$ cat config.mk
export PLATFORM = ihp-sg13g2
export DESIGN_NAME = spcm_reader
export DESIGN_NICKNAME = d
export VERILOG_FILES = /design/src/rtl/spcm_reader_pkg.sv /design/src/rtl/spcm_reader_shifter.sv /design/src/rtl/spcm_reader.sv
export SDC_FILE = /design/constraint.sdc
export NUM_CORES = 1
export LEC_CHECK = 0
export BUFFER_PORTS_ARGS = -buffer_cell sg13g2_buf_2
export CAP_MARGIN = 25
export CORE_MARGIN = 35
export CORE_UTILIZATION = 59
export DETAILED_ROUTE_END_ITERATION = 16
export PLACE_DENSITY_LB_ADDON = 0.12
export SYNTH_ARGS = -nofsm -noshare
export SYNTH_HDL_FRONTEND = slang
export SYNTH_SLANG_ARGS = --single-unit
$ cat constraint.sdc
create_clock -name clk -period 1.4 [get_ports clk]
set_input_delay 0.07 -clock clk [delete_from_list [all_inputs] [get_ports clk]]
set_output_delay 0.07 -clock clk [all_outputs]
set_load 0.1 [all_outputs]
$ cat src/rtl/spcm_reader_pkg.sv
// Shared constants and FSM encoding for the serial PCM read core.
package spcm_reader_pkg;

    localparam logic [7:0] SPCM_OP_READ      = 8'h03;
    localparam logic [7:0] SPCM_OP_FAST_READ = 8'h0B;

    // Width of the bit and close counters; phase lengths must fit below 2**16.
    localparam int SPCM_CNT_W = 16;

    typedef enum logic [2:0] {
        S_IDLE,
        S_CMD,
        S_ADDR,
        S_DUMMY,
        S_DATA,
        S_CLOSE
    } spcm_state_t;

endpackage

$ cat src/rtl/spcm_reader_shifter.sv
// SCK divider, per-phase bit counter and mosi/miso shift registers.
module spcm_shifter
    import spcm_reader_pkg::*;
#(
    parameter int TX_W    = 32,
    parameter int CLK_DIV = 2
) (
    input  logic                  clk,
    input  logic                  rst,
    input  logic                  start,
    input  logic                  run,
    input  logic [SPCM_CNT_W-1:0] nxt_bits,
    input  logic [TX_W-1:0]       tx_data,
    input  logic                  miso,
    output logic                  sck,
    output logic                  mosi,
    output logic                  phase_done,
    output logic [31:0]           rx_word
);

    localparam int DIV_W = (CLK_DIV > 1) ? $clog2(CLK_DIV) : 1;
    localparam logic [DIV_W-1:0] DIV_MAX = DIV_W'(CLK_DIV - 1);

    logic [DIV_W-1:0]      div_cnt;
    logic [SPCM_CNT_W-1:0] bit_cnt;
    logic [TX_W-1:0]       tx_sr;
    logic                  tick;

    assign tick       = run && (div_cnt == DIV_MAX);
    assign phase_done = tick && sck && (bit_cnt == '0);
    assign mosi       = tx_sr[TX_W-1];

    // Zeros shift into tx_sr, so mosi is 0 through dummy/data and while idle.
    always_ff @(posedge clk) begin
        if (rst) begin
            div_cnt <= '0;
            sck     <= 1'b0;
            bit_cnt <= '0;
            tx_sr   <= '0;
            rx_word <= '0;
        end else if (start) begin
            div_cnt <= '0;
            sck     <= 1'b0;
            bit_cnt <= nxt_bits;
            tx_sr   <= tx_data;
        end else if (run) begin
            if (tick) begin
                div_cnt <= '0;
                sck     <= ~sck;
                if (!sck) begin
                    rx_word <= {rx_word[30:0], miso};
                end else begin
                    tx_sr   <= {tx_sr[TX_W-2:0], 1'b0};
                    bit_cnt <= (bit_cnt == '0) ? nxt_bits : bit_cnt - SPCM_CNT_W'(1);
                end
            end else begin
                div_cnt <= div_cnt + DIV_W'(1);
            end
        end
    end

endmodule

$ cat src/rtl/spcm_reader.sv
// Serial PCM word reader: command/address/dummy/data framing with burst continuation.
module spcm_reader
    import spcm_reader_pkg::*;
#(
    parameter int ADDR_BITS      = 24,
    parameter int CLK_DIV        = 2,
    parameter int DUMMY_BITS     = 8,
    parameter int CS_HIGH_CYCLES = 4
) (
    input  logic                 clk,
    input  logic                 rst,
    input  logic                 cs,
    input  logic [ADDR_BITS-3:0] addr,
    input  logic                 burst,
    input  logic                 fast,
    output logic [31:0]          dout,
    output logic                 busy,
    output logic                 ack,
    output logic                 spcm_cs_n,
    output logic                 spcm_sck,
    output logic                 spcm_mosi,
    input  logic                 spcm_miso
);

    localparam int TX_W = 8 + ADDR_BITS;
    localparam bit USE_DUMMY = (DUMMY_BITS > 0);
    // CLOSE covers the rest of the SCK low half plus the cs_n-high hold.
    localparam logic [SPCM_CNT_W-1:0] CLOSE_LEN = SPCM_CNT_W'(CLK_DIV + CS_HIGH_CYCLES - 2);
    localparam logic [SPCM_CNT_W-1:0] CS_HI     = SPCM_CNT_W'(CS_HIGH_CYCLES);

    spcm_state_t           state, state_nxt;
    logic [SPCM_CNT_W-1:0] close_cnt, close_nxt;
    logic [SPCM_CNT_W-1:0] nxt_bits;
    logic [TX_W-1:0]       tx_data;
    logic [31:0]           rx_word;
    logic                  fast_q;
    logic                  start, run, phase_done, closing, cs_n_nxt;

    assign tx_data = {(fast ? SPCM_OP_FAST_READ : SPCM_OP_READ), addr, 2'b00};
    assign busy    = (state != S_IDLE);
    assign closing = (state == S_DATA) && ack && !burst;
    assign run     = (state inside {S_CMD, S_ADDR, S_DUMMY, S_DATA}) && !closing;

    spcm_shifter #(
        .TX_W    (TX_W),
        .CLK_DIV (CLK_DIV)
    ) u_shifter (
        .clk        (clk),
        .rst        (rst),
        .start      (start),
        .run        (run),
        .nxt_bits   (nxt_bits),
        .tx_data    (tx_data),
        .miso       (spcm_miso),
        .sck        (spcm_sck),
        .mosi       (spcm_mosi),
        .phase_done (phase_done),
        .rx_word    (rx_word)
    );

    // nxt_bits is the length-1 of the phase that follows the current one.
    always_comb begin
        state_nxt = state;
        close_nxt = close_cnt;
        start     = 1'b0;
        nxt_bits  = SPCM_CNT_W'(31);
        case (state)
            S_IDLE: begin
                nxt_bits = SPCM_CNT_W'(7);
                if (cs) begin
                    start     = 1'b1;
                    state_nxt = S_CMD;
                end
            end
            S_CMD: begin
                nxt_bits = SPCM_CNT_W'(ADDR_BITS - 1);
                if (phase_done) state_nxt = S_ADDR;
            end
            S_ADDR: begin
                if (fast_q && USE_DUMMY) begin
                    nxt_bits = SPCM_CNT_W'(DUMMY_BITS - 1);
                    if (phase_done) state_nxt = S_DUMMY;
                end else if (phase_done) begin
                    state_nxt = S_DATA;
                end
            end
            S_DUMMY: begin
                if (phase_done) state_nxt = S_DATA;
            end
            S_DATA: begin
                if (closing) begin
                    state_nxt = S_CLOSE;
                    close_nxt = CLOSE_LEN;
                end
            end
            S_CLOSE: begin
                if (close_cnt == '0) state_nxt = S_IDLE;
                else                 close_nxt = close_cnt - SPCM_CNT_W'(1);
            end
            default: state_nxt = S_IDLE;
        endcase
        cs_n_nxt = !(state_nxt inside {S_CMD, S_ADDR, S_DUMMY, S_DATA}) &&
                   !((state_nxt == S_CLOSE) && (close_nxt >= CS_HI));
    end

    always_ff @(posedge clk) begin
        if (rst) begin
            state     <= S_IDLE;
            close_cnt <= '0;
            fast_q    <= 1'b0;
            spcm_cs_n <= 1'b1;
            ack       <= 1'b0;
            dout      <= '0;
        end else begin
            state     <= state_nxt;
            close_cnt <= close_nxt;
            spcm_cs_n <= cs_n_nxt;
            ack       <= (state == S_DATA) && phase_done;
            if (start) fast_q <= fast;
            if ((state == S_DATA) && phase_done) dout <= rx_word;
        end
    end

endmodule

==> results of run 1 <==
-- worst reg2reg max path: stages, from the launching register on --
cell and delay, ps:
dfrbpq_1 200, or4_1 300, or4_1 240, nand3_1 80, nand4_1 140, nor4_1 170, a21o_1 150
-- synth_stat cells, types with 2 or more instances --
master	instances	share of area
inv_1	14	0.0063
or2_1	3	0.0023
a221oi_1	8	0.0096
o21ai_1	55	0.041
nand2_1	124	0.075
nand3_1	18	0.014
xnor2_1	2	0.0024
or4_1	7	0.0084
or3_1	7	0.0074
nor4_2	5	0.0090
and3_1	3	0.0032
buf_4	3	0.0036
buf_1	33	0.020
buf_2	14	0.011
nor2b_1	4	0.0030
nand2b_1	40	0.030
a21oi_1	89	0.067
and2_1	14	0.011
a22oi_1	9	0.0081
nor4_1	6	0.0054
nor3_1	36	0.027
nor2_1	85	0.051
buf_8	6	0.012
nand4_1	6	0.0054
dfrbpq_1	134	0.55
nor3_2	3	0.0041
a21o_1	7	0.0074
and4_1	4	0.0048
-- state kept, by name, summed over array words and instances, names as in the netlist --
| register | flops |
|---|---|
| state | 3 |
| u_shifter.tx_sr | 30 |
| dout | 32 |
| spcm_cs_n | 1 |
| u_shifter.sck | 1 |
| close_cnt | 16 |
| fast_q | 1 |
| u_shifter.div_cnt | 1 |
| ack | 1 |
| u_shifter.bit_cnt | 16 |
| u_shifter.rx_word | 32 |
-- metal layers --
layer   part of all wire  track usage  up-vias
Metal1                 -            -     3198
Metal3              0.38       0.0991      257
Metal4             0.059      0.00354        4
Metal2              0.56        0.186     2834
Metal5           0.00088            0        -
-- through the flow --
step / instance area, um2 / worst slack (ps) / util
floorplan: 13000 / 19.2 / -
CTS: 15700 / -29.8 / 0.789
global placement: 13800 / -19.0 / 0.691
finish: 16100 / -4.52 / 0.809
global route: 16100 / -85.6 / 0.809
detailed placement: 13800 / -70.7 / 0.691
-- timing repair --
action,in CTS,in global routing
pin swaps,3,24
cloned,0,0
gates resized for setup,5,33
hold endpoints to repair,25,0
setup buffers,1,39
hold buffers,24,0
setup endpoints to repair,9,79
-- cell families after synthesis --
kind of cell	Yosys count	synth area share
buffers and inverters	70	0.0521
flip-flops	134	0.545
AO/OA/AOI/OAI	168	0.134
AND/OR/NAND/NOR	368	0.263
multiplexers	1	0.00151
other	1	0.000603
XOR/XNOR	3	0.00362
-- where the power goes --
group	switching [mW]	internal (mW)
Clock	1.39	3.40
Combinational	0.243	0.156
Sequential	0.0289	5.27
Total	1.67	8.83
-- cell type report --
cell class,count,share of cell area
multi-input combinational,540,0.302
inverter,14,0.00472
clock buffer,50,0.0937
sequential,134,0.408
clock inverter,6,0.00202
timing repair buffer,214,0.129
tie,134,0.0603
-- worst min-delay path by stage --
stage | startpoint | endpoint | slack [ps] | depth (start not counted)
6_report | rst | u_shifter.rx_word[15] | 50 | 3
5_1_grt | cs | u_shifter.tx_sr[2] | 50 | 4
4_1_cts | rst | u_shifter.rx_word[15] | 10 | 3
3_5_place_dp | fast | fast_q | 260 | 3
3_3_place_gp | spcm_miso | u_shifter.rx_word[0] | 260 | 3
2_1_floorplan | fast | fast_q | 180 | 2
-- layout by cell type, fill, tap and decap left out, drive strengths merged, types with 14 or more instances in the layout --
| cell | netlist | final |
|---|---|---|
| o21ai | 55 | 55 |
| tiehi | 1 | 134 |
| nor3 | 39 | 39 |
| nor2 | 86 | 86 |
| buf | 56 | 240 |
| nand2 | 125 | 125 |
| nand2b | 40 | 40 |
| nand3 | 18 | 18 |
| inv | 14 | 20 |
| dfrbpq | 134 | 134 |
| a21oi | 89 | 89 |
| and2 | 14 | 14 |
| dlygate4sd3 | 0 | 24 |
==> flow_summary.json, run 1 <==
{
  "drc_errors": 0,
  "skew_ps": 6.01,
  "multi_input_area_um2": 4870,
  "rows": 37,
  "cts_max_level": 5,
  "numCtsBuffers": 49,
  "grt_pass1_vias": 5972,
  "finalWorstSetupSlack_ps": -4.52,
  "fin_cells": 1092,
  "antenna_cells": 0,
  "run_status": "complete, but fails checks",
  "drtIter0Drc": 458,
  "dp_cells": 973,
  "cp_common_cell": "or4_1",
  "worst_slew_pin_slew_ps": 257,
  "dp_hpwl_mm": 17.2,
  "period_needed_ps": 1400,
  "dr_wl_metal4_mm": 1.48,
  "max_freq_mhz": 712,
  "wl_mm": 25.1,
  "start_util": 0.604,
  "finalPower_mw": 10.5,
  "rsz0062_at_grt": "yes",
  "ys_ff_latch": 134,
  "clk_latency_ps": 360,
  "drv_cap": 0,
  "powerDensity_nw_per_um2": 650,
  "grt_pass1_wl_mm": 38.0,
  "ir_worst_vdd_v": 0.0118,
  "fin_nets": 1115,
  "port_buffers": 64,
  "fin_hold_ws_ps": 49.3,
  "fp.dieW_um": 213,
  "grt_overflow": 0,
  "area_growth_pct": 34.0,
  "grt_usage": 0.0697,
  "crit_family": "simple AND/OR/NAND/NOR gates",
  "die-area_um2": 45300,
  "finalHoldViolations": 0,
  "die_h_um": 213,
  "synth_seq_area_share": 0.545,
  "synth_warnings": 1,
  "path_cells": "or4_1 > or4_1 > nand3_1 > nand4_1 > nor4_1 > a21o_1",
  "leakagePower_nw": 364,
  "clk_pin_slew_worst_paths_ps": 20,
  "coreArea_um2": 19900,
  "cp-end-kind": "flip-flop",
  "critPathKind": "reg2reg",
  "antenna_found_initial": 0,
  "start_kind": "flip-flop",
  "via_count": 6293,
  "crit_cells": 6,
  "synth_cell_types": 34,
  "wl_metal3_mm": 9.64,
  "crit_path_top_delay_cell": "or4_1",
  "violations": "fanout limit, setup timing",
  "worstSetupEndpoint": "spcm_cs_n",
  "grt_max_degree": 17,
  "rr_startpoint": "close_cnt[1]",
  "synth.avg_cell_area_um2": 16.2,
  "wl_per_cell_um": 23.0,
  "syn-cell-area_um2": 12000,
  "reg2reg_depth": 6,
  "tritoncts": "built",
  "holdCritPathClass": "in2reg",
  "worstPathArrival_ps": 1640,
  "fin_crit_sh": 1.00,
  "wirelength_metal2_mm": 14.0,
  "drv_slew": 0,
  "setup.worst_path.start": "close_cnt[1]",
  "numClockSinks": 134,
  "cts-root-buf": "buf_8",
  "synthFlopType": "dfrbpq_1",
  "rrSetupSlack_ps": -5,
  "first_pass_iters": 4,
  "r2r-end": "spcm_cs_n",
  "final_layout_size_suffix_gt1_frac": 0.163,
  "worst_ep_required_time_ps": 1640,
  "ant_nets": 0,
  "relSlewSlack": 0.898,
  "fanout_violations": 1,
  "routabilityCongestion": 0.506,
  "nFillCells": 762,
  "cp_max_fo": 6,
  "syn_inst": 745,
  "seqCellArea_um2": 6590,
  "clock_path_buffers": 3,
  "setup_viol": 1,
  "routed_via_density": 5.76,
  "tns_ps": -4.52,
  "cp_num_buf_inv": 0,
  "cpPeakStageDelay_ps": 300,
  "pin_count": 65,
  "taps": 0
}
Power figures use the tool's default switching activity.
==> inputs of run 2 (changes only) <==
==> constraint.sdc (replaced) <==
create_clock -name clk -period 1.6 [get_ports clk]
set_input_delay 0.08 -clock clk [delete_from_list [all_inputs] [get_ports clk]]
set_output_delay 0.08 -clock clk [all_outputs]
set_load 0.1 [all_outputs]
==> run 2 against run 1 <==
Against the previous run: the flow finishes with violations (fanout limit); critical path type unchanged; largest cell class unchanged; clock power down 13%; total power down 13%; setup slack better by 87 ps; non-clock buffer count down 34; global-route usage up 0.10 points; critical path depth up 7; utilization down 1.8 points; cell area down 2.2%; sequential share of layout area up 0.80 points; critical endpoint is now u_shifter.bit_cnt[9]; combinational power down 16%; flip-flop and latch count unchanged.
==> flow_summary.json, run 2 (synthesis results as in run 1) <==
{
  "run_status": "complete, but fails checks",
  "violations": "fanout limit",
  "finalHoldViolations": 0,
  "fin_crit_sh": 0.948,
  "period_needed_ps": 1520,
  "clock_path_buffers": 3,
  "holdCritPathClass": "in2reg",
  "worst_slew_pin_slew_ps": 392,
  "p_comb_frac": 0.037,
  "wl_per_cell_um": 23.3,
  "drc_errors": 0,
  "tritoncts": "built",
  "fin_nets": 1081,
  "numCtsBuffers": 49,
  "final_cell_mix": "dfrbpq_1 (134), tiehi (134), nand2_1 (123)",
  "worstPathArrival_ps": 1760,
  "dpl-instance-area_um2": 13700,
  "rrSetupSlack_ps": 80,
  "coreArea_um2": 19900,
  "grt_max_degree": 17,
  "finalWorstSetupSlack_ps": 82.7,
  "drv_slew": 0,
  "max_freq_mhz": 659,
  "drv_cap": 0,
  "dp_cells": 968,
  "fanout_violations": 1,
  "wl_mm": 24.6,
  "switchingPower_mw": 1.44,
  "reg2reg_depth": 13,
  "ant_nets": 0,
  "reg.largest.list": "dout (32), u_shifter.rx_word (32), u_shifter.tx_sr (30)",
  "start_util": 0.604,
  "critPathKind": "reg2reg",
  "cp_max_fo": 4,
  "power_frac_seq": 0.506,
  "rows": 37,
  "fin_cells": 1057,
  "cts-root-buf": "buf_8",
  "grt_pass1_vias": 5991,
  "nFillCells": 807,
  "seqCellArea_um2": 6560,
  "final_area_um2": 15800,
  "cp-end-kind": "flip-flop",
  "area_growth_pct": 31.0,
  "routed_via_density": 5.87,
  "sw_frac_of_total": 0.158,
  "leakagePower_nw": 377,
  "tns_ps": 0,
  "hold_depth": 4,
  "powerDensity_nw_per_um2": 580,
  "pin_count": 65,
  "r2r-end": "u_shifter.bit_cnt[9]",
  "routabilityCongestion": 0.507,
  "grt_usage": 0.0707,
  "place_worst_setup_slack_ps": 58.4,
  "die-area_um2": 45300,
  "grt_overflow": 0,
  "antenna_cells": 0,
  "numClockSinks": 134,
  "drtIter0Drc": 370,
  "hp-start": "cs",
  "taps": 0,
  "port_buffers": 64,
  "setup_viol": 0,
  "antenna_found_initial": 0,
  "dp_hpwl_mm": 17.5,
  "final_layout_size_suffix_gt1_frac": 0.136,
  "relSlewSlack": 0.844,
  "skew_ps": 7.98,
  "clk_pin_slew_worst_paths_ps": 20,
  "via_count": 6203,
  "grt_pass1_wl_mm": 38.3,
  "multi_input_area_um2": 4860,
  "utilization": 0.791,
  "p_clk_frac": 0.457,
  "start_kind": "flip-flop",
  "p_int_mw": 7.71,
  "min_to": "u_shifter.div_cnt",
  "ir_worst_vdd_v": 0.0289,
  "fp.dieW_um": 213,
  "die_h_um": 213,
  "first_pass_iters": 5,
  "worst_ep_required_time_ps": 1840,
  "cts_max_level": 5,
  "rr_startpoint": "u_shifter.bit_cnt[3]",
  "clk_latency_ps": 370
}
## run 2: cell types whose count changed in the layout (fill, tap and decap cells not counted), moves of 8 or more
cell      previous run  this run
buf_2               87        75
buf_4                8         0
buf_1               90        74
dfrbpq_2            12         0
dfrbpq_1           122       134
## run 2: worst max path at each step
stage	from	endpoint	slack [ps]	cells past startpoint
2_1_floorplan	u_shifter.sck	dout[10]	10	10
3_3_place_gp	u_shifter.bit_cnt[4]	spcm_cs_n	100	7
3_5_place_dp	u_shifter.bit_cnt[4]	u_shifter.bit_cnt[13]	60	7
4_1_cts	state[0]	fast_q	30	8
5_1_grt	u_shifter.bit_cnt[3]	u_shifter.bit_cnt[9]	-40	13
6_report	u_shifter.bit_cnt[3]	u_shifter.bit_cnt[9]	80	13
## run 2: power groups by stage
stage	clock network (mW)	logic, mW	registers [mW]
floorplan	0	0.183	4.67
global placement	0	0.266	4.67
detailed placement	0	0.274	4.67
CTS	4.21	0.318	4.63
global route	4.37	0.368	4.64
finish	4.18	0.335	4.64
## run 2: critical path, stage by stage (launching register included)
cell and delay, ps:
dfrbpq_1 180, nor4_2 210, buf_1 120, buf_1 80, buf_1 70, buf_1 60, buf_1 60, buf_1 60
buf_1 60, nand3_1 140, nor2_2 100, a221oi_1 60, o21ai_1 100, a21oi_1 80
## run 2: layout make-up
| type | instances | area share |
|---|---|---|
| repair buffers | 180 | 0.112 |
| flip-flops and latches | 134 | 0.416 |
| clock inverters | 6 | 0.00207 |
| tie cells | 134 | 0.0617 |
| clock buffers | 49 | 0.0954 |
| inverters | 14 | 0.00483 |
| multi-input cells | 540 | 0.308 |
## run 2: per-layer routing
| metal | wire [um] | vias up | track usage | part of all wire |
|---|---|---|---|---|
| Metal5 | 0 | - | 0 | 0 |
| Metal4 | 1170 | 2 | 0.00105 | 0.048 |
| Metal3 | 9930 | 228 | 0.101 | 0.40 |
| Metal2 | 13500 | 2830 | 0.191 | 0.55 |
| Metal1 | - | 3143 | - | - |
## run 2: repair_timing
item                                    CTS  global route
endpoints found under the hold margin    27             0
hold buffers                             26             0
setup buffers                             0             8
gates resized for setup                   0            10
endpoints found under the setup margin    0            38
## run 2: per-stage QoR
| step | hold WS (ps) | total power [mW] |
|---|---|---|
| after CTS | 82.9 | 9.16 |
| after floorplan | 186 | 4.85 |
| after global placement | 260 | 4.93 |
| after global routing | 109 | 9.38 |
| final | 108 | 9.15 |
| after detailed placement | 269 | 4.94 |
==> inputs of run 3 (changes only) <==
--- a/config.mk
+++ b/config.mk
@@ -11,6 +11,7 @@
 export CORE_UTILIZATION = 59
 export DETAILED_ROUTE_END_ITERATION = 16
 export PLACE_DENSITY_LB_ADDON = 0.12
+export REMOVE_ABC_BUFFERS = 1
 export SYNTH_ARGS = -nofsm -noshare
 export SYNTH_HDL_FRONTEND = slang
 export SYNTH_SLANG_ARGS = --single-unit
==> run 3 against run 2 <==
Against the previous run: the run still ends with fanout limit unresolved; count of clock-buffer cells in the layout stayed put; first-iteration DRC count shrank 26%; sequential share of layout area grew 0.43 points; largest power group unchanged.
==> flow_summary.json, run 3 (synthesis results as in run 1) <==
{
  "numClockSinks": 134,
  "max_freq_mhz": 673,
  "critPathKind": "reg2reg",
  "fanout_violations": 1,
  "cp-end-kind": "flip-flop",
  "powerDensity_nw_per_um2": 585,
  "path_cells": "nor4_2 > and4_1 > nand2_2 > nor3_2 > buf_8 > buf_2 > buf_1 > nand2b_1 > a21oi_1",
  "clock_path_buffers": 3,
  "tritoncts": "built",
  "cts_max_level": 5,
  "antenna_cells": 0,
  "taps": 0,
  "tns_ps": 0,
  "routed_via_density": 5.65,
  "p_int_mw": 7.70,
  "finalPower_mw": 9.14,
  "clk_pin_slew_worst_paths_ps": 30,
  "dp_hpwl_mm": 17.4,
  "crit_path_top_delay_cell": "and4_1",
  "reg.largest.list": "dout (32), u_shifter.rx_word (32), u_shifter.tx_sr (30)",
  "pin_count": 65,
  "routabilityCongestion": 0.495,
  "grt_overflow": 0,
  "p_clk_frac": 0.457,
  "worstPathArrival_ps": 1720,
  "rsz0062_at_grt": "no",
  "sw_frac_of_total": 0.157,
  "drv_cap": 0,
  "clk_latency_ps": 360,
  "ant_nets": 0,
  "final_layout_size_suffix_gt1_frac": 0.125,
  "worst_slew_pin_slew_ps": 352,
  "fin_nets": 1068,
  "skew_ps": 8.49,
  "grt_pass1_wl_mm": 36.7,
  "ir_worst_vdd_v": 0.0117,
  "relSlewSlack": 0.860,
  "leakagePower_nw": 382,
  "finalWorstSetupSlack_ps": 114,
  "start_kind": "flip-flop",
  "switchingPower_mw": 1.44,
  "run_status": "complete, but fails checks",
  "fin_crit_sh": 0.929,
  "grt_usage": 0.0680,
  "power_frac_seq": 0.507,
  "coreArea_um2": 19900,
  "numCtsBuffers": 49,
  "cpPeakStageDelay_ps": 230,
  "holdCritPathClass": "in2reg",
  "cts-root-buf": "buf_8",
  "final_area_um2": 15600,
  "finalHoldViolations": 0,
  "fin_cells": 1044,
  "drc_errors": 0,
  "final_cell_mix": "dfrbpq_1 (134), tiehi (134), nand2_1 (124)",
  "die-area_um2": 45300,
  "dpl-instance-area_um2": 13700,
  "place_worst_setup_slack_ps": 93.7,
  "fin_hold_ws_ps": 25.0,
  "start_util": 0.604,
  "drv_slew": 0,
  "wl_mm": 23.7,
  "first_pass_iters": 4,
  "rows": 37,
  "die_h_um": 213,
  "cp_max_fo": 8,
  "area_growth_pct": 29.7,
  "dp_cells": 965,
  "drtIter0Drc": 273,
  "period_needed_ps": 1490,
  "p_comb_frac": 0.035,
  "utilization": 0.783,
  "violations": "fanout limit",
  "grt_max_degree": 17,
  "fp.dieW_um": 213,
  "wl_per_cell_um": 22.7,
  "setup_viol": 0,
  "worst_ep_required_time_ps": 1840,
  "antenna_found_initial": 0,
  "grt_pass1_vias": 5803,
  "port_buffers": 64,
  "via_count": 5902
}
==> run 3: cell types whose count changed in the layout (fill, tap and decap cells not counted), moves of 2 or more <==
cell and delta:
nor2_1 +2, nor2_2 -2, buf_1 -2, dlygate4sd3_1 -2, buf_2 -9
==> run 3: timing repair <==
action,in CTS,in global routing
gates resized for setup,0,1
hold endpoints to repair,25,0
setup buffers,0,0
endpoints found under the setup margin,0,5
hold buffers,24,0
==> run 3: metal layers <==
| metal | track usage | wire length (um) | vias to the layer above |
|---|---|---|---|
| Metal5 | 0 | 21 | - |
| Metal4 | 0 | 545 | 2 |
| Metal3 | 0.100 | 9890 | 108 |
| Metal2 | 0.180 | 13200 | 2684 |
| Metal1 | - | - | 3108 |
==> run 3: worst paths after layout <==
| path | from | end | slack [ps] | cells past startpoint |
|---|---|---|---|---|
| worst max-delay path | u_shifter.bit_cnt[4] | dout[29] | 110 | 9 |
| worst min-delay path | rst | u_shifter.bit_cnt[4] | 30 | 3 |
| worst max register to register | u_shifter.bit_cnt[4] | dout[29] | 110 | 9 |
| worst min register to register | u_shifter.rx_word[31] | dout[31] | 300 | 2 |
==> run 3: power by group through the flow <==
stage / Sequential (mW) / Clock [mW] / Combinational (mW)
5_1_grt: 4.63 / 4.39 / 0.355
4_1_cts: 4.63 / 4.21 / 0.311
3_5_place_dp: 4.67 / 0 / 0.274
2_1_floorplan: 4.67 / 0 / 0.151
6_report: 4.63 / 4.18 / 0.323
3_3_place_gp: 4.67 / 0 / 0.265
==> run 3: layout make-up <==
cell class / count / area [um2]
sequential: 134 / 6560
multi-input combinational: 540 / 4840
fill: 822 / 4330
timing repair buffer: 167 / 1620
clock buffer: 49 / 1500
tie: 134 / 973
inverter: 14 / 76.2
clock inverter: 6 / 32.7
==> run 3: worst max-delay path, delay by kind of cell (launching register included) <==
family / cells / cell delay, ps
simple gates: 5 / 780
buf+inv: 3 / 330
flops: 1 / 190
compound gates: 1 / 70
